--- src/rtl/sm_div_unit.sv ---
// sm_div_unit: sign-magnitude fractional restoring divider, byte-serial I/O.
// Accepts a dividend (high byte, then low byte) and a divisor on ibus.
// Returns the quotient byte and then the remainder byte on obus.
// Optional macro SM_DIV_ROUND_EN: runs one extra guard iteration and rounds the quotient.
module sm_div_unit #(
  parameter int W = 8
) (
  input  logic         clk,
  input  logic         rst_b,
  input  logic         bgn,
  input  logic [W-1:0] ibus,
  output logic         fin,
  output logic         ovf,
  output logic [W-1:0] obus
);

`ifdef SM_DIV_ROUND_EN
  localparam int ITER = W;      // extra iteration yields a rounding guard bit
`else
  localparam int ITER = W - 1;  // truncating quotient
`endif
  localparam int CW = $clog2(W + 1);
  localparam logic [CW-1:0] LAST = CW'(ITER - 1);

  typedef enum logic [2:0] {
    S_IDLE, S_LD_AH, S_LD_AL, S_LD_M, S_CHK, S_DIV, S_OUT_Q, S_OUT_R
  } state_t;

  state_t        state_q, state_d;
  logic [W-1:0]  a_q, a_d;
  logic [W-1:0]  q_q, q_d;
  logic [W-1:0]  m_q, m_d;
  logic [CW-1:0] cnt_q, cnt_d;
  logic          sgnq_q, sgnq_d;
  logic          sgnr_q, sgnr_d;
  logic          ovfr_q, ovfr_d;

  // Partial remainder with the next dividend bit shifted in, and its trial subtraction.
  logic [W-1:0]  p;
  logic [W-2:0]  diff;
  logic          ge;
  logic [W-2:0]  q_mag;
  logic [W-2:0]  r_mag;

  // Trial subtraction for one restoring step; diff only fits W-1 bits when ge holds.
  always_comb begin
    p    = {a_q[W-2:0], q_q[W-1]};
    ge   = (p >= {1'b0, m_q[W-2:0]});
    diff = p[W-2:0] - m_q[W-2:0];
  end

  // State and datapath registers; reset aborts any operation in flight.
  always_ff @(posedge clk or negedge rst_b) begin
    if (!rst_b) begin
      state_q <= S_IDLE;
      a_q     <= '0;
      q_q     <= '0;
      m_q     <= '0;
      cnt_q   <= '0;
      sgnq_q  <= 1'b0;
      sgnr_q  <= 1'b0;
      ovfr_q  <= 1'b0;
    end else begin
      state_q <= state_d;
      a_q     <= a_d;
      q_q     <= q_d;
      m_q     <= m_d;
      cnt_q   <= cnt_d;
      sgnq_q  <= sgnq_d;
      sgnr_q  <= sgnr_d;
      ovfr_q  <= ovfr_d;
    end
  end

  // Next-state and datapath update for the load / check / divide / output sequence.
  always_comb begin
    state_d = state_q;
    a_d     = a_q;
    q_d     = q_q;
    m_d     = m_q;
    cnt_d   = cnt_q;
    sgnq_d  = sgnq_q;
    sgnr_d  = sgnr_q;
    ovfr_d  = ovfr_q;
    case (state_q)
      S_IDLE: if (bgn) state_d = S_LD_AH;
      S_LD_AH: begin
        a_d     = ibus;
        state_d = S_LD_AL;
      end
      S_LD_AL: begin
        q_d     = {ibus[W-1:1], 1'b0};  // low dividend bit is not part of the magnitude
        state_d = S_LD_M;
      end
      S_LD_M: begin
        m_d     = ibus;
        cnt_d   = '0;
        state_d = S_CHK;
      end
      S_CHK: begin
        sgnq_d  = a_q[W-1] ^ m_q[W-1];
        sgnr_d  = a_q[W-1];
        // Quotient would not fit a fraction, or divisor is zero.
        ovfr_d  = (m_q[W-2:0] == '0) | (a_q[W-2:0] >= m_q[W-2:0]);
        state_d = ((m_q[W-2:0] == '0) | (a_q[W-2:0] >= m_q[W-2:0])) ? S_OUT_Q : S_DIV;
      end
      S_DIV: begin
        if (ge) begin
          a_d[W-2:0] = diff;
          q_d        = {q_q[W-2:0], 1'b1};
        end else begin
          a_d[W-2:0] = p[W-2:0];
          q_d        = {q_q[W-2:0], 1'b0};
        end
        cnt_d = cnt_q + CW'(1);
        if (cnt_q == LAST) state_d = S_OUT_Q;
      end
      S_OUT_Q: state_d = S_OUT_R;
      S_OUT_R: state_d = S_IDLE;
      default: state_d = S_IDLE;
    endcase
  end

`ifdef SM_DIV_ROUND_EN
  logic [W-1:0] q_sum;
  // Round the quotient with the guard bit, saturating at the largest magnitude.
  always_comb begin
    q_sum = {1'b0, q_q[W-1:1]} + W'(q_q[0]);
    q_mag = q_sum[W-1] ? '1 : q_sum[W-2:0];
  end
`else
  // Truncated quotient is the low W-1 bits shifted in.
  always_comb begin
    q_mag = q_q[W-2:0];
  end
`endif

  // Moore output decode; zero magnitudes never carry a negative sign.
  always_comb begin
    r_mag = a_q[W-2:0];
    obus  = '0;
    fin   = 1'b0;
    ovf   = 1'b0;
    case (state_q)
      S_OUT_Q: begin
        ovf = ovfr_q;
        if (!ovfr_q) obus = {sgnq_q & (|q_mag), q_mag};
      end
      S_OUT_R: begin
        fin = 1'b1;
        ovf = ovfr_q;
        if (!ovfr_q) obus = {sgnr_q & (|r_mag), r_mag};
      end
      default: ;
    endcase
  end

endmodule

--- config.mk ---
export PLATFORM = ihp-sg13g2
export DESIGN_NAME = sm_div_unit
export DESIGN_NICKNAME = d
export VERILOG_FILES = /design/src/rtl/sm_div_unit.sv
export SDC_FILE = /design/constraint.sdc
export NUM_CORES = 1
export LEC_CHECK = 0
export BUFFER_PORTS_ARGS = -buffer_cell sg13g2_buf_2
export CORE_ASPECT_RATIO = 0.8
export CORE_MARGIN = 24
export CORE_UTILIZATION = 60
export CTS_CLUSTER_DIAMETER = 200
export DETAILED_ROUTE_END_ITERATION = 10
export PLACE_DENSITY_LB_ADDON = 0.08
export SKIP_LAST_GASP = 1
export SLEW_MARGIN = 30
export SYNTH_ARGS = -nofsm -noshare
export SYNTH_HDL_FRONTEND = slang
export SYNTH_SLANG_ARGS = --single-unit
--- constraint.sdc ---
create_clock -name clk -period 2.9 [get_ports clk]
set_clock_uncertainty 0.15 [all_clocks]
set_input_delay 0.145 -clock clk [delete_from_list [all_inputs] [get_ports clk]]
set_output_delay 0.145 -clock clk [all_outputs]
set_load 0.01 [all_outputs]
# Word-level counts from Yosys, hierarchy flattened
# Cells that the tools add are included.
[classes]
mux = 14
add_sub_neg = 2
eq_ne = 10
n_reduce_logical = 9
n_bitwise = 4
n_lt_le_gt_ge = 2
[op_table]
columns = ["cell", "count"]
rows = [
  ["case mux 8 bit (2 select lines)", 2],
  ["case mux 3 bit (8 select lines)", 1],
  ["two-way mux 8 bit", 2],
  ["case mux 7 bit (2 select lines)", 1],
  ["OR reduction 7 bit", 2],
  ["equality test 3 bit, second input constant", 4],
  [">= comparator 8 x 7 -> 1 bit", 1],
  ["case mux 4 bit (2 select lines)", 1],
  [">= comparator 7 bit", 1],
  ["zero test 7 bit", 1],
  ["two-way mux 7 bit", 1],
  ["subtractor 7 bit", 1],
  ["equality test 3 x 2 -> 1 bit, second input constant", 2],
  ["two-way mux 3 bit", 2],
  ["nonzero test 2 bit", 3],
  ["adder 4 x 1 -> 4 bit, second input constant", 1],
  ["equality test 4 x 3 -> 1 bit, second input constant", 1],
  ["inequality test 2 bit, second input constant", 2],
  ["equality test 3 x 1 -> 1 bit, second input constant", 1],
  ["zero test 3 bit", 1],
  ["two-way mux 1 bit", 3],
  ["AND 1 bit", 2],
  ["two-way mux 2 bit", 1],
  ["AND reduction 2 bit", 1],
  ["other kinds (3)", 3],
]
[totals]
register_bits = 34
output_inout_bits = 10
in_bits = 11

# Longest topological paths before layout
# Gate-level depths: netlist (run 1).
[logic_depth]
word_depth = 4
ltp_mapped = 9
ltp_nobuf = 7

# Worst setup path before layout (run 1)
# OpenSTA, ideal clock, no wires.
[synth_timing]
path_type = "reg2reg"
start = "register m_q[0]"
end = "register a_q[4]"
arrival_time_ns = 1.143
stages_incl_launch_ff = 9
path_buffers = 1
slack_ns = 1.486
t_required_ns = 2.629
setup_ns = 0.121
cell_sequence = "dfrbpq_1 -> nor2b_2 -> a21o_2 -> a21oi_2 -> a221oi_1 -> buf_2 -> a21oi_2 -> and4_1 -> or3_1"
[synth_between]
elab_chain_cells = 3
elab_cells_between_ends = 4
classes_between = "add/sub (1); order compare (1); mux (2)"
[synth_lines]
columns = ["element", "line_no", "rtl"]
rows = [
  ["start, declared", "32", "logic [W-1:0] m_q, m_d;"],
  ["start signal, assigned", "67", "m_q <= m_d;"],
  ["subtractor 7 bit or >= comparator 8 x 7 -> 1 bit (tied branches)", "49, 48", ""],
  ["two-way mux 7 bit *", "108", "if (ge) begin"],
  ["case mux 7 bit (2 select lines) *", "85", "case (state_q)"],
  ["end signal, assigned", "56", "a_q <= '0;"],
  ["end signal, assigned", "65", "a_q <= a_d;"],
  ["end, declared", "30", "logic [W-1:0] a_q, a_d;"],
]
# Mark *: on every way between the ends. The rest lies on a longest branch, timed or not.
# A chain may end at the register's enable or synchronous reset.

# Worst setup path in the final report (run 1)
# Same ends and word-level chain as after synthesis.

==> summary.txt, run 1 <==
GRT
  • GR peak layer: Metal2
  • First-pass GRT wire length: approximately 15000 um
  • Pin count of the biggest net entering global routing: 9
  • Vias in the first global route: around 2400
  • GRT Metal2 Usage: 17.5%
  • Total gr overflow: 0
  • GRT Util Overall: 7.34%
  • Metal4 usage: 0%
  • Initial antenna violation count: 0
  • GR Layer Usage Metal3: 12.4%

Floorplanning
  • # Taps: 0
  • Die height: 124 um
  • Core area: 0.00683 mm^2
  • Ports: 21
  • Row Count: 19
  • Initial Util: between 60% and 70%
  • Die Span X: 143 um
  • Die area: 0.0177 mm^2

Worst setup path
  • CP max FO: 7
  • CP max stage cell: a221oi_1
  • Worst Path Buf+Inv: 0
  • CP Cell Sequence: nor2b_2 -> a21o_2 -> a21oi_2 -> a221oi_1 -> a21oi_2 -> and4_1 -> or3_1
  • Delay-heaviest family, CP: compound AO/OA/AOI/OAI gates
  • Max incr delay on CP: ~400 ps
  • Endpoint class of the critical path: register
  • CP Launch Type: register
  • Top cell by count, worst path: a21oi_2
  • Crit path kind: register to register
  • CP required: roughly 2900 ps
  • Worst path arrival time: about 1800 ps

Clocking
  • Clock transition at path regs: 50 ps
  • CTS root buffer: buf_4
  • CTS tree: built
  • Post-CTS sizing: 0
  • Bufs on Longest Clock Path: 2
  • Cts bufs inserted: 9
  • TritonCTS Sinks: 34
  • H-tree Lvls: 3
  • Worst-Skew Late Latency: 230 ps
  • Postcts setup bufs: 0

Timing
  • Tmin final: 1790 ps
  • Sum Neg Setup Slack: 0 ps
  • Hold Vio Cnt, Final: 0
  • Final setup viols: 0
  • Measured slew at the worst slew-check pin: 441 ps
  • Max-fanout violation count: 0
  • Tcrit/Tclk final: just over 60%
  • Worst slew margin: 82.4%
  • Max Freq: 0.558 GHz
  • RSZ-0062 raised after global routing: no
  • Slew Limit Fails: 0

Placement
  • Port bufs: 20
  • Final Wtd Congestion: 0.513
  • Dpl hpwl: 7140 um

Logic synthesis
  • Top cells by count, synth: o21ai_1, nand2_1, dfrbpq_1
  • Synthesized net count: ~320
  • Post-synthesis sequential element count: 34
  • Synth Flop Type: dfrbpq_1
  • Synthesized area per cell: 14.0 um^2
  • Top cell type's share of synthesized area: 38.4%
  • Biggest area consumer among synthesized cells: dfrbpq_1
  • Warnings from Yosys: 1
  • Netlist Area Pre-Place: 0.00434 mm^2
  • Cells after Synth: slightly above 300
  • Cell with the most instances after synthesis: o21ai_1
  • Largest cells by area after synthesis: dfrbpq_1, o21ai_1, nand2_1
  • Unique masters post-synth: 31
  • Sequential share of the synthesized area: about 38%

Route
  • Total Wirelength: 9190 um
  • Initial DRC Count: 155
  • Initial DRT Pass Iterations: 4
  • Avg WL per Cell: roughly 26 um
  • Detail Route Antenna Nets: 0
  • Remaining DRCs: 0
  • DR vias/cell: 6.61
  • Via count: between 2000 and 2500

Min path
  • Hold Crit Class: register to register

Flow run
  • Max Cap Viol: 0

Power
  • Max IR drop VDD: around 6900 uV
  • Power Density: ~520 mW/mm^2
  • Leak pwr: roughly 0.15 uW
  • Total Power: roughly 2500 uW

Layout
  • NumNets Final: 367
  • Synth-to-Final Area Change: 12.1%
  • Fraction of layout instances using a drive strength above 1: 9.72%
  • Antenna diodes: 0

Run status
  • Status: finished, final reports clean
## what timing repair did
action | 4_1_cts | 5_1_grt
hold endpoints to repair | 14 | 0
hold buffers | 10 | 0
endpoints found under the setup margin | 0 | 0
## worst paths after layout
path                                      start                   end  slack, ps  depth (start not counted)
max                          m_q[0]$_DFFE_PN0P_    a_q[4]$_DFFE_PN0P_       1110                          7
min                        cnt_q[3]$_DFFE_PN0P_  cnt_q[3]$_DFFE_PN0P_        180                          2
max reg2reg                  m_q[0]$_DFFE_PN0P_    a_q[4]$_DFFE_PN0P_       1110                          7
min reg2reg                cnt_q[3]$_DFFE_PN0P_  cnt_q[3]$_DFFE_PN0P_        180                          2
max in group asynchronous                 rst_b    q_q[3]$_DFFE_PN0P_       1710                          4
min in group asynchronous                 rst_b  cnt_q[0]$_DFFE_PN0P_        340                          2
## layer usage
| layer | up-vias | wire, um |
|---|---|---|
| Metal5 | - | 15 |
| Metal1 | 1212 | - |
| Metal2 | 1090 | 4490 |
| Metal4 | 2 | 415 |
| Metal3 | 75 | 4270 |
## cells in the final DEF (no fill, tap or decap), types with 8 or more instances in the layout
cell           netlist  layout
o21ai_1             47      47
nand2_1             38      38
dfrbpq_1            34      34
a21oi_1             25      25
buf_1               15      23
buf_2                2      20
inv_1               12      18
nand2b_1            16      16
nand3_1             11      11
nor2_1              11      11
mux2_1              10      10
dlygate4sd3_1        0      10
nor3_1               9       9
nor2b_1              9       9
buf_4                0       9
nand3b_1             8       8
or2_1                8       8
a21o_1               8       8
## registers in the layout (all words and copies together) (netlist names)
register,cells
sgnr_q,1
q_q,8
sgnq_q,1
state_q,3
ovfr_q,1
a_q,8
m_q,8
cnt_q,4
## report_power, final
part / internal (uW) / switching, uW
Clock: 120 / 122
Sequential: 941 / 179
Combinational: 502 / 669
Total: 1560 / 970
## logic make-up after synthesis
logic type,count (synthesis),share of synthesized area (%)
and+or+nand+nor,130,27.2
DFF,34,38.4
buffers and inverters,32,5.31
AOI/OAI and AO/OA,95,21.9
xor gates and xnor gates,9,3.01
muxes,10,4.18
## cell type report
cell class	instances	area, um^2
Sequential cell	34	1670
Clock buffer	9	131
Fill cell	342	1970
Multi-Input combinational cell	244	2440
Timing Repair Buffer	53	512
Inverter	14	79.8
Clock inverter	6	32.7
## worst reg2reg max path, delay by kind of cell (launching register included)
family | cells | stage delay, ps
flip-flops | 1 | 250
AO/OA/AOI/OAI | 4 | 830
AND/OR/NAND/NOR | 3 | 460
## stage by stage
step                setup slack [ps]  instances  utilization [%]  cell area [um^2]  hold slack [ps]
finish                          1110        360             71.2              4860              183
floorplan                       1490        310                -              4340             90.6
detailed placement              1140        335             66.4              4530              166
CTS                             1140        360             71.2              4860              175
global route                     969        360             71.2              4860              212
global placement                1210        335             66.4              4530              152
Note: power is estimated with default switching activity, not from simulation.
==> run 2, diff against run 1 <==
--- a/config.mk
+++ b/config.mk
@@ -5,10 +5,11 @@
 export SDC_FILE = /design/constraint.sdc
 export NUM_CORES = 1
 export LEC_CHECK = 0
+export ABC_AREA = 1
 export BUFFER_PORTS_ARGS = -buffer_cell sg13g2_buf_2
 export CORE_ASPECT_RATIO = 0.8
 export CORE_MARGIN = 24
-export CORE_UTILIZATION = 60
+export CORE_UTILIZATION = 53
 export CTS_CLUSTER_DIAMETER = 200
 export DETAILED_ROUTE_END_ITERATION = 10
 export PLACE_DENSITY_LB_ADDON = 0.08
==> constraint.sdc (replaced) <==
create_clock -name clk -period 1.6 [get_ports clk]
set_clock_uncertainty 0.15 [all_clocks]
set_input_delay 0.08 -clock clk [delete_from_list [all_inputs] [get_ports clk]]
set_output_delay 0.08 -clock clk [all_outputs]
set_load 0.01 [all_outputs]
==> run 2 against run 1 <==
Sequential power grew 76%. Worst setup slack worse by 1000 ps. Clock power rose by 83%. Total power is 67% higher. Critical endpoint is now a_q[0]$_DFFE_PN0P_.
==> summary.txt, run 2 <==
Layout
  • Sequential standard cell area: 0.00167 mm^2 (+0.22%)
  • Antenna diodes: 0 (unchanged)
  • Synth-to-Final Area Change: 16.2%
  • Multi-input logic area: 0.00175 mm^2 (-28%)
  • Commonest non-fill, non-tap cell in the layout: dfrbpq_1
  • Fraction of layout instances using a drive strength above 1: 18.5% (+8.7 points)
  • Fillers: 372 (+8.8%)
  • Final std cells w/o fill: 314 (-13%)
  • Design Area, Final: 0.00428 mm^2 (-12%)
  • Util after Layout: 64.0% (-7.2 points)
  • Largest regs: a_q x8, m_q x8, q_q x8
  • NumNets Final: 321 (-13%)
  • Most frequent cells in the layout: dfrbpq_1, inv_1, nor2_1, o21ai_1, nand2_1

Power
  • Leak pwr: 0.169 uW (+13%)
  • Power Density: 988 mW/mm^2 (+90%)
  • Max IR drop VDD: 7420 uV (+7.0%)

Worst setup path
  • Worst path arrival time: 1490 ps (-270 ps)
  • Endpoint class of the critical path: register
  • Internal reg-to-reg setup slack: 80 ps (-1030 ps)
  • CP Launch Type: register
  • Max incr delay on CP: 220 ps (-180 ps)
  • Crit path kind: register to register
  • Top cell by count, worst path: nand2_2
  • CP Cell Sequence: inv_2 -> nor2_1 -> inv_1 -> nand2_2 -> nand3_1 -> nand2_2 -> nand2_2 -> nand2_2 -> nand2_2 -> nand2_2 -> nand2_2 -> nand2_2 -> buf_2 -> nand2_1 -> nand2_1 -> nand3_1 -> nand2_1 -> nand2_1
  • CP max FO: 4 (-3)
  • CP max stage cell: dfrbpq_1
  • Delay-heaviest family, CP: simple AND/OR/NAND/NOR gates
  • CP required: 1570 ps (-1300 ps)
  • Worst Path Buf+Inv: 3 (+3)

Floorplanning
  • # Taps: 0 (unchanged)
  • Ports: 21 (unchanged)
  • Die Span X: 141 um (-1.3%)
  • Core area: 0.00669 mm^2 (-2.0%)
  • Row Count: 19 (unchanged)
  • Die height: 123 um (-1.2%)
  • Die area: 0.0173 mm^2 (-2.5%)
  • Initial Util: 55.1% (-8.5 points)

Logic synthesis
  • Largest cells by area after synthesis: dfrbpq_1, o21ai_1, nor2_1
  • Sequential share of the synthesized area: 45.2% (+6.8 points)
  • Top cells by count, synth: dfrbpq_1, nor2_1, o21ai_1
  • Synth Flop Type: dfrbpq_1
  • Cells after Synth: 254 (-18%)
  • Post-synthesis sequential element count: 34 (unchanged)
  • Synthesized net count: 265 (-17%)
  • Netlist Area Pre-Place: 0.00368 mm^2 (-15%)
  • Top cell type's share of synthesized area: 45.2% (+6.8 points)
  • Warnings from Yosys: 1 (unchanged)
  • Biggest area consumer among synthesized cells: dfrbpq_1
  • Unique masters post-synth: 25 (-19%)
  • Synthesized area per cell: 14.5 um^2 (+3.7%)
  • Cell with the most instances after synthesis: dfrbpq_1

Run status
  • Status: finished, final reports clean

Route
  • Detail Route Antenna Nets: 0 (unchanged)
  • Total Wirelength: 7420 um (-19%)
  • Via count: 1925 (-19%)
  • Initial DRC Count: 117 (-25%)
  • Avg WL per Cell: 23.6 um (-7.4%)
  • Remaining DRCs: 0 (unchanged)
  • Initial DRT Pass Iterations: 4 (unchanged)
  • DR vias/cell: 6.13 (-7.2%)

Placement
  • Cell Area, Placed: 0.00392 mm^2 (-14%)
  • Final Wtd Congestion: 0.497 (-3.2%)
  • Dpl hpwl: 5720 um (-20%)
  • Placed Instances: 287 (-14%)
  • Port bufs: 20 (unchanged)
  • Post-Place Setup Slack: 61.1 ps (-1080 ps)

Timing
  • Worst setup margin: 78.4 ps (-1030 ps)
  • Final setup viols: 0 (unchanged)
  • Slew Limit Fails: 0 (unchanged)
  • Tcrit/Tclk final: 95.1% (+33 points)
  • Max Freq: 0.657 GHz (+18%)
  • Measured slew at the worst slew-check pin: 339 ps (-102 ps)
  • Worst hold slack: 152 ps (-30.5 ps)
  • RSZ-0062 raised after global routing: yes
  • Worst slew margin: 86.5% (+4.1 points)
  • Tmin final: 1520 ps (-272 ps)
  • Max-fanout violation count: 0 (unchanged)
  • Hold Vio Cnt, Final: 0 (unchanged)

GRT
  • Total gr overflow: 0 (unchanged)
  • Initial antenna violation count: 0 (unchanged)
  • GRT Util Overall: 6.24% (-1.1 points)
  • First-pass GRT wire length: 12100 um (-18%)
  • Vias in the first global route: 1974 (-17%)
  • Pin count of the biggest net entering global routing: 9 (unchanged)

Clocking
  • CTS root buffer: buf_4
  • Bufs on Longest Clock Path: 2 (unchanged)
  • H-tree Lvls: 3 (unchanged)
  • CTS tree: built
  • Cts bufs inserted: 9 (unchanged)
  • Worst-Skew Late Latency: 230 ps (about the same)
  • TritonCTS Sinks: 34 (unchanged)
  • Clock transition at path regs: 40 ps (about the same)

Flow run
  • Max Cap Viol: 0 (unchanged)

Min path
  • Hold Crit Class: register to register
run 2: changes by cell type in the layout (fill, tap and decap cells not counted), moves of 7 or more:
cell and delta:
or2_1 -8, a22oi_1 +12, mux2_1 -8, nand3b_1 -7
nor3_1 -7, inv_1 +12, nor2_1 +18, o21ai_1 -18
nand2b_1 -11, nand2_2 +12, nand2_1 -13
run 2: cells by family after synthesis:
group	after synthesis	share of synthesized area [%]
AO/OA/AOI/OAI	76	20.5
buffers and inverters	37	7.49
AND/OR/NAND/NOR	94	21.4
multiplexers	2	0.985
XOR/XNOR	11	4.34
flip-flops	34	45.2
run 2: final cells by class:
type                            instances  area share [%]
Multi-Input combinational cell        183            40.8
Sequential cell                        34            39.0
Timing Repair Buffer                   53            12.4
Inverter                               29            3.99
Clock buffer                            9            3.05
Clock inverter                          6           0.763
run 2: worst paths after layout:
| kind | to | depth (start not counted) | from |
|---|---|---|---|
| max | a_q[0]$_DFFE_PN0P_ | 18 | a_q[1]$_DFFE_PN0P_ |
| min | sgnq_q$_DFFE_PN0P_ | 2 | sgnq_q$_DFFE_PN0P_ |
| max reg2reg | a_q[0]$_DFFE_PN0P_ | 18 | a_q[1]$_DFFE_PN0P_ |
| min reg2reg | sgnq_q$_DFFE_PN0P_ | 2 | sgnq_q$_DFFE_PN0P_ |
| max in group asynchronous | q_q[7]$_DFFE_PN0P_ | 4 | rst_b |
| min in group asynchronous | q_q[6]$_DFFE_PN0P_ | 2 | rst_b |
run 2: stage by stage:
stage          TNS (ps)  power, uW
6_report              0       4230
5_1_grt           -93.3       4530
4_1_cts               0       4180
3_5_place_dp          0       3710
3_3_place_gp          0       3700
2_1_floorplan         0       3280
run 2: where the power goes:
group / internal [uW] / total [uW] / switching (uW)
registers: 1720 / 1970 / 249
logic: 724 / 1820 / 1090
clock network: 217 / 442 / 224
total: 2660 / 4230 / 1570
run 2: what timing repair did:
item / in CTS / in global routing
setup buffers: 0 / 2
hold buffers: 10 / 0
endpoints found under the setup margin: 0 / 13
gates resized for setup: 0 / 4
endpoints found under the hold margin: 26 / 0
run 2: worst reg2reg max path, delay by kind of cell, from the launching register on:
family / cells / stage delay (ps)
buffers and inverters: 3 / 220
and+or+nand+nor: 15 / 830
DFF: 1 / 220
run 2: layer usage:
metal / wire [um] / vias up / GRT usage, %
Metal1: - / 1000 / -
Metal2: 3540 / 880 / 14.2
Metal3: 3610 / 42 / 11.0
Metal4: 247 / 3 / 0
Metal5: 23 / - / 0
